--- config.mk ---
export PLATFORM = ihp-sg13g2
export DESIGN_NAME = arilla_bus_arbiter_flat
export DESIGN_NICKNAME = d
export VERILOG_FILES = /design/src/rtl/arilla_bus_pkg.sv /design/src/rtl/arilla_bus_arbiter_if.sv /design/src/rtl/arilla_bus_arbiter_picker.sv /design/src/rtl/arilla_bus_arbiter.sv /design/src/flat_wrapper.sv
export SDC_FILE = /design/constraint.sdc
export NUM_CORES = 1
export LEC_CHECK = 0
export ABC_AREA = 1
export BUFFER_PORTS_ARGS = -buffer_cell sg13g2_buf_2
export CAP_MARGIN = 20
export CORE_AREA = 18 18 81 84
export CTS_BUF_LIST = sg13g2_buf_16
export CTS_CLUSTER_DIAMETER = 30
export DETAILED_ROUTE_END_ITERATION = 8
export DIE_AREA = 0 0 99 102
export GPL_ROUTABILITY_DRIVEN = 1
export MAX_ROUTING_LAYER = Metal4
export PLACE_DENSITY = 0.76
export RECOVER_POWER = 25
export SYNTH_ARGS = -nofsm -noshare
export SYNTH_HDL_FRONTEND = slang
export SYNTH_SLANG_ARGS = --single-unit
--- constraint.sdc ---
create_clock -name clk -period 2.99 [get_ports clk]
set_clock_uncertainty 0.2 [all_clocks]
set_input_delay 0.4485 -clock clk [delete_from_list [all_inputs] [get_ports clk]]
set_output_delay 0.4485 -clock clk [all_outputs]
set_load 0.1 [all_outputs]
--- src/rtl/arilla_bus_pkg.sv ---
// Shared arilla system-bus definitions: arbiter FSM states and index-width helper.
package arilla_bus_pkg;

    typedef enum logic [0:0] {
        IDLE  = 1'b0,
        OWNED = 1'b1
    } arb_state_e;

    localparam int DefaultNumRequesters = 3;

    // A single requester still needs one index bit so the port never collapses to zero width.
    function automatic int idx_width(input int n);
        return (n > 1) ? $clog2(n) : 1;
    endfunction

endpackage

--- src/rtl/arilla_bus_arbiter_if.sv ---
// Request/grant bundle between the bus masters (master side) and the arbiter (slave side).
interface arilla_bus_arbiter_if
    import arilla_bus_pkg::*;
#(
    parameter int NumRequesters = DefaultNumRequesters,
    parameter int TimeoutWidth  = 8
);
    localparam int IdxW = idx_width(NumRequesters);

    logic [NumRequesters-1:0] req;
    logic                     done;
    logic [NumRequesters-1:0] grant;
    logic                     grant_valid;
    logic [IdxW-1:0]          grant_index;
    logic                     timeout;
    logic [TimeoutWidth-1:0]  busy_cycles;

    modport master (
        output req, done,
        input  grant, grant_valid, grant_index, timeout, busy_cycles
    );

    modport slave (
        input  req, done,
        output grant, grant_valid, grant_index, timeout, busy_cycles
    );

endinterface

--- src/rtl/arilla_bus_arbiter_picker.sv ---
// Combinational round-robin picker: first set candidate after rr_ptr, wrapping.
module rr_priority_picker
    import arilla_bus_pkg::*;
#(
    parameter int  NumRequesters = DefaultNumRequesters,
    localparam int IdxW          = idx_width(NumRequesters)
) (
    input  logic [NumRequesters-1:0] cand,
    input  logic [IdxW-1:0]          rr_ptr,
    output logic [NumRequesters-1:0] winner,
    output logic [IdxW-1:0]          win_idx,
    output logic                     found
);

    int pos;

    always_comb begin
        winner  = '0;
        win_idx = '0;
        found   = 1'b0;
        pos     = 0;
        for (int off = 1; off <= NumRequesters; off++) begin
            pos = (int'(rr_ptr) + off) % NumRequesters;
            if (!found && cand[IdxW'(pos)]) begin
                found               = 1'b1;
                winner[IdxW'(pos)]  = 1'b1;
                win_idx             = IdxW'(pos);
            end
        end
    end

endmodule

--- src/rtl/arilla_bus_arbiter.sv ---
// Arilla system-bus arbiter: debug-priority class, round-robin within class,
// grant held until done, watchdog release on stuck transfers.
module arilla_bus_arbiter
    import arilla_bus_pkg::*;
#(
    parameter int                       NumRequesters = DefaultNumRequesters,
    parameter logic [NumRequesters-1:0] PriorityMask  = 3'b100,
    parameter int                       TimeoutCycles = 255,
    parameter int                       TimeoutWidth  = 8
) (
    input logic                 clk,
    input logic                 rst_n,
    arilla_bus_arbiter_if.slave bus
);

    localparam int                      IdxW        = idx_width(NumRequesters);
    localparam bit                      WdogEn      = (TimeoutCycles != 0);
    localparam logic [TimeoutWidth-1:0] ExpireCount = TimeoutWidth'(TimeoutCycles - 1);
    localparam logic [TimeoutWidth-1:0] BusyMax     = '1;

    arb_state_e               state_q, state_d;
    logic [NumRequesters-1:0] grant_q, grant_d;
    logic [NumRequesters-1:0] blocked_q, blocked_d;
    logic [IdxW-1:0]          idx_q, idx_d;
    logic [IdxW-1:0]          rr_q, rr_d;
    logic [TimeoutWidth-1:0]  busy_q, busy_d;
    logic                     timeout_q, timeout_d;

    logic [NumRequesters-1:0] elig, cand, win_onehot;
    logic [IdxW-1:0]          win_idx;
    logic                     win_found, owner_req, expire;

    // The current owner is masked out so a done cycle can hand straight over to someone else;
    // a timed-out master stays masked until it has dropped req for a cycle.
    assign elig      = bus.req & ~blocked_q & ~grant_q;
    assign cand      = (|(elig & PriorityMask)) ? (elig & PriorityMask) : elig;
    assign owner_req = |(bus.req & grant_q);
    assign expire    = WdogEn && (busy_q == ExpireCount);

    rr_priority_picker #(
        .NumRequesters(NumRequesters)
    ) u_picker (
        .cand   (cand),
        .rr_ptr (rr_q),
        .winner (win_onehot),
        .win_idx(win_idx),
        .found  (win_found)
    );

    always_ff @(posedge clk or negedge rst_n) begin
        if (!rst_n) begin
            state_q   <= IDLE;
            grant_q   <= '0;
            idx_q     <= '0;
            rr_q      <= IdxW'(NumRequesters - 1);
            busy_q    <= '0;
            timeout_q <= 1'b0;
            blocked_q <= '0;
        end else begin
            state_q   <= state_d;
            grant_q   <= grant_d;
            idx_q     <= idx_d;
            rr_q      <= rr_d;
            busy_q    <= busy_d;
            timeout_q <= timeout_d;
            blocked_q <= blocked_d;
        end
    end

    always_comb begin
        state_d   = state_q;
        grant_d   = grant_q;
        idx_d     = idx_q;
        rr_d      = rr_q;
        busy_d    = busy_q;
        timeout_d = 1'b0;
        blocked_d = blocked_q & bus.req;

        unique case (state_q)
            IDLE: begin
                if (win_found) begin
                    state_d = OWNED;
                    grant_d = win_onehot;
                    idx_d   = win_idx;
                    rr_d    = win_idx;
                    busy_d  = '0;
                end
            end
            OWNED: begin
                // done outranks abandon, and abandon outranks watchdog expiry.
                if (bus.done && win_found) begin
                    grant_d = win_onehot;
                    idx_d   = win_idx;
                    rr_d    = win_idx;
                    busy_d  = '0;
                end else if (bus.done || !owner_req || expire) begin
                    state_d = IDLE;
                    grant_d = '0;
                    idx_d   = '0;
                    busy_d  = '0;
                    if (!bus.done && owner_req) begin
                        timeout_d = 1'b1;
                        blocked_d = blocked_d | grant_q;
                    end
                end else if (busy_q != BusyMax) begin
                    busy_d = busy_q + 1'b1;
                end
            end
            default: begin
                state_d = IDLE;
                grant_d = '0;
                idx_d   = '0;
                busy_d  = '0;
            end
        endcase
    end

    assign bus.grant       = grant_q;
    assign bus.grant_valid = |grant_q;
    assign bus.grant_index = idx_q;
    assign bus.timeout     = timeout_q;
    assign bus.busy_cycles = busy_q;

endmodule

--- src/flat_wrapper.sv ---
// flat-port wrapper written by rule: the top's interface ports become plain ports
module arilla_bus_arbiter_flat import arilla_bus_pkg::*;
#(
    parameter int                       NumRequesters = DefaultNumRequesters,
    parameter logic [NumRequesters-1:0] PriorityMask  = 3'b100,
    parameter int                       TimeoutCycles = 255,
    parameter int                       TimeoutWidth  = 8
)
  (clk, rst_n, bus_req, bus_done, bus_grant, bus_grant_valid, bus_grant_index, bus_timeout, bus_busy_cycles);
  arilla_bus_arbiter_if #(.NumRequesters(NumRequesters), .TimeoutWidth(TimeoutWidth)) bus_i ();
  input logic clk;
  input logic rst_n;
  input wire logic [$bits(bus_i.req)-1:0] bus_req;
  input wire logic [$bits(bus_i.done)-1:0] bus_done;
  output wire logic [$bits(bus_i.grant)-1:0] bus_grant;
  output wire logic [$bits(bus_i.grant_valid)-1:0] bus_grant_valid;
  output wire logic [$bits(bus_i.grant_index)-1:0] bus_grant_index;
  output wire logic [$bits(bus_i.timeout)-1:0] bus_timeout;
  output wire logic [$bits(bus_i.busy_cycles)-1:0] bus_busy_cycles;
  assign bus_i.req = bus_req;
  assign bus_i.done = bus_done;
  assign bus_grant = bus_i.grant;
  assign bus_grant_valid = bus_i.grant_valid;
  assign bus_grant_index = bus_i.grant_index;
  assign bus_timeout = bus_i.timeout;
  assign bus_busy_cycles = bus_i.busy_cycles;
  arilla_bus_arbiter #(.NumRequesters(NumRequesters), .PriorityMask(PriorityMask), .TimeoutCycles(TimeoutCycles), .TimeoutWidth(TimeoutWidth)) u_core (.clk(clk), .rst_n(rst_n), .bus(bus_i));
endmodule
==> results.cfg <==
[drt]
remaining_drc_errors = 0
ant_nets = 0
drt_wl_total_um = 3363
avgRoutedWirePerCell_um = 19.55
first_pass_iters = 4
drt_iter0_drc = 70
avgViaCountPerCell = 5.523
vias = 950

[final_layout]
antenna_cells = 0
final_cells = 172
drive_gt1_share_pct = 20.93
nets = 178
syn2layout_area_growth_pct = 21.63

[sta]
rsz0062_at_grt = false
finalCritPeriodShare_pct = 52.72
final_hold_viol_count = 0
tightest_slew_ns = 0.2416
fin_crit_ns = 1.576
fmax_mhz = 634.4
max-slew-margin-rel_pct = 90.36
maxSlewViolCount = 0
drv_fanout = 0
setup_viol = 0
finalSetupTns_ns = 0

[critical_path]
crit_chain = buf_1 -> nand2b_2 -> nand2_2 -> nand2_1 -> nand2_1 -> nand2b_2 -> nor2_2 -> nand3_1 -> nand2_2 -> nand2_1 -> nand2_1
cp_max_fo = 8
cp.required_ns = 2.80
arrival_ns = 1.39
max_stage_delay_ns = 0.14
end_kind = flop
cp_num_buf_inv = 1
start_kind = primary input
crit_path_top_delay_cell = nand3_1
critical_path_class = in -> reg
cp_top_family = simple AND/OR/NAND/NOR gates
crit_top_cell = nand2_1

[power_and_ir_drop]
power.density_mw_per_mm2 = 453.3
peakVddDrop_v = 0.007997
p_leak_uw = 0.1159

[die]
die-area_mm2 = 0.01010
fp.dieH_um = 102
dieWidth_um = 99
pin_count = 21
row_count = 17
start_util_pct = 47.69
core_mm2 = 0.004010
taps = 0

[cts]
tritoncts = done
clock_latency_ns = 0.13
holdBufCountCts = 0
postCtsSetupBuffers = 0
ctsResizeCount = 0
ctsRootBufferMaster = buf_16
clkTransAtPathRegs_ns = 0.02
numCtsBuffers = 5
clock_path_buffers = 2
cts_num_sinks = 18
htreeDepth = 2

[logic_synthesis]
synth.avg_cell_area_um2 = 13.19
yosysMostFrequentCell = nand2_1
yosys_register_bits = 18
yosys-top-cells-area = dfrbpq_1, nand2_1, inv_1
seq_area_frac_synth_pct = 46.11
synth_commonest_cells = nand2_1, inv_1, dfrbpq_1
synth_top_area_cell = dfrbpq_1
yosysUniqueCellTypes = 22
synth_cells = 145
synth_ff_type = dfrbpq_1
syn-cell-area_mm2 = 0.001912
synth_warnings = 1
syn_nets = 151
synth_top_area_share_pct = 46.11

[placed_design]
gp_congestion = 0.5727
hpwl_um = 2678
portBuffers = 19
placed_cells = 165

[grt]
antenna_found_initial = 0
track_usage_pct = 7.099
first_global_vias = 941
grt_max_degree = 9
grt_overflow = 0
grt_pass1_wl_um = 5580

[job]
drv_cap = 0

[min_path]
hold_class = reg -> reg

[run_status]
status = finished, final reports clean
## layer usage
metal	GRT usage (%)	routed length (um)
Metal4	0	83
Metal5	-	0
Metal2	13.40	1793
Metal3	7.729	1486
## layout by cell type, fill, tap and decap left out
cell type / netlist / layout
xor2_1: 2 / 2
tielo: 1 / 1
nand2_1: 56 / 56
buf_2: 0 / 17
nand2_2: 8 / 8
o21ai_1: 4 / 4
nand2b_1: 2 / 2
or2_1: 1 / 1
nand3_1: 8 / 8
inv_2: 1 / 1
xnor2_1: 3 / 3
nor3_1: 2 / 2
buf_16: 0 / 5
dfrbpq_1: 18 / 18
nand2b_2: 2 / 2
a21oi_2: 1 / 1
a21oi_1: 3 / 3
nor2_2: 1 / 1
inv_1: 19 / 21
nor2_1: 7 / 7
nor3_2: 1 / 1
buf_1: 2 / 5
nor2b_1: 2 / 2
nand4_1: 1 / 1
## state kept, by name, indices dropped and copies added, names as in the netlist
signal	cells
u_core.blocked_q	3
u_core.bus.busy_cycles	8
u_core.bus.grant	1
u_core.bus.grant_index	2
u_core.bus.timeout	1
u_core.rr_q	2
u_core.state_q	1
## area by class of cell
class,instances,area [um2]
Clock buffer,5,226.8
Clock inverter,2,10.89
Fill cell,245,1684
Inverter,20,110.7
Multi-Input combinational cell,104,898.1
Sequential cell,18,881.8
Tie cell,1,7.258
Timing Repair Buffer,22,190.5
## per-stage QoR
stage	power, uW	worst slack, ns	util [%]	instance area (um2)	hold slack, ns
2_1_floorplan	660.1	1.418	-	1912	0.04630
3_3_place_gp	719.8	1.349	52.17	2092	0.05679
3_5_place_dp	730.2	1.304	52.17	2092	0.06369
4_1_cts	1060	1.435	58.10	2330	0.07057
5_1_grt	1103	1.319	58.01	2326	0.09033
6_report	1054	1.414	58.01	2326	0.06879
## path summary, 6_finish.rpt
check | start | to | slack, ns | depth (start not counted)
max | bus_req[2] | u_core.bus.busy_cycles[6] | 1.41 | 11
min | u_core.blocked_q[2] | u_core.blocked_q[2] | 0.07 | 2
max reg2reg | u_core.rr_q[1] | u_core.bus.busy_cycles[6] | 1.55 | 11
min reg2reg | u_core.blocked_q[2] | u_core.blocked_q[2] | 0.07 | 2
max in group asynchronous | rst_n | u_core.bus.busy_cycles[0] | 1.95 | 2
min in group asynchronous | rst_n | u_core.bus.grant_index[1] | 0.33 | 1
## power breakdown
part           switching, uW  internal [uW]  total, uW
clock                   80.8            245        326
combinational            245           78.3        324
sequential              21.7            383        405
## worst min-delay path, stage by stage (launching register included)
cell	delay, ns
dfrbpq_1	0.17
nand2_1	0.04
inv_1	0.02
## cell families after synthesis
logic type | after synthesis | synth area share, %
XOR/XNOR | 5 | 3.795
buffers and inverters | 22 | 6.546
flip-flops | 18 | 46.11
other | 1 | 0.3795
AND/OR/NAND/NOR | 91 | 39.09
AO/OA/AOI/OAI | 8 | 4.080
Power figures use the tool's default switching activity.
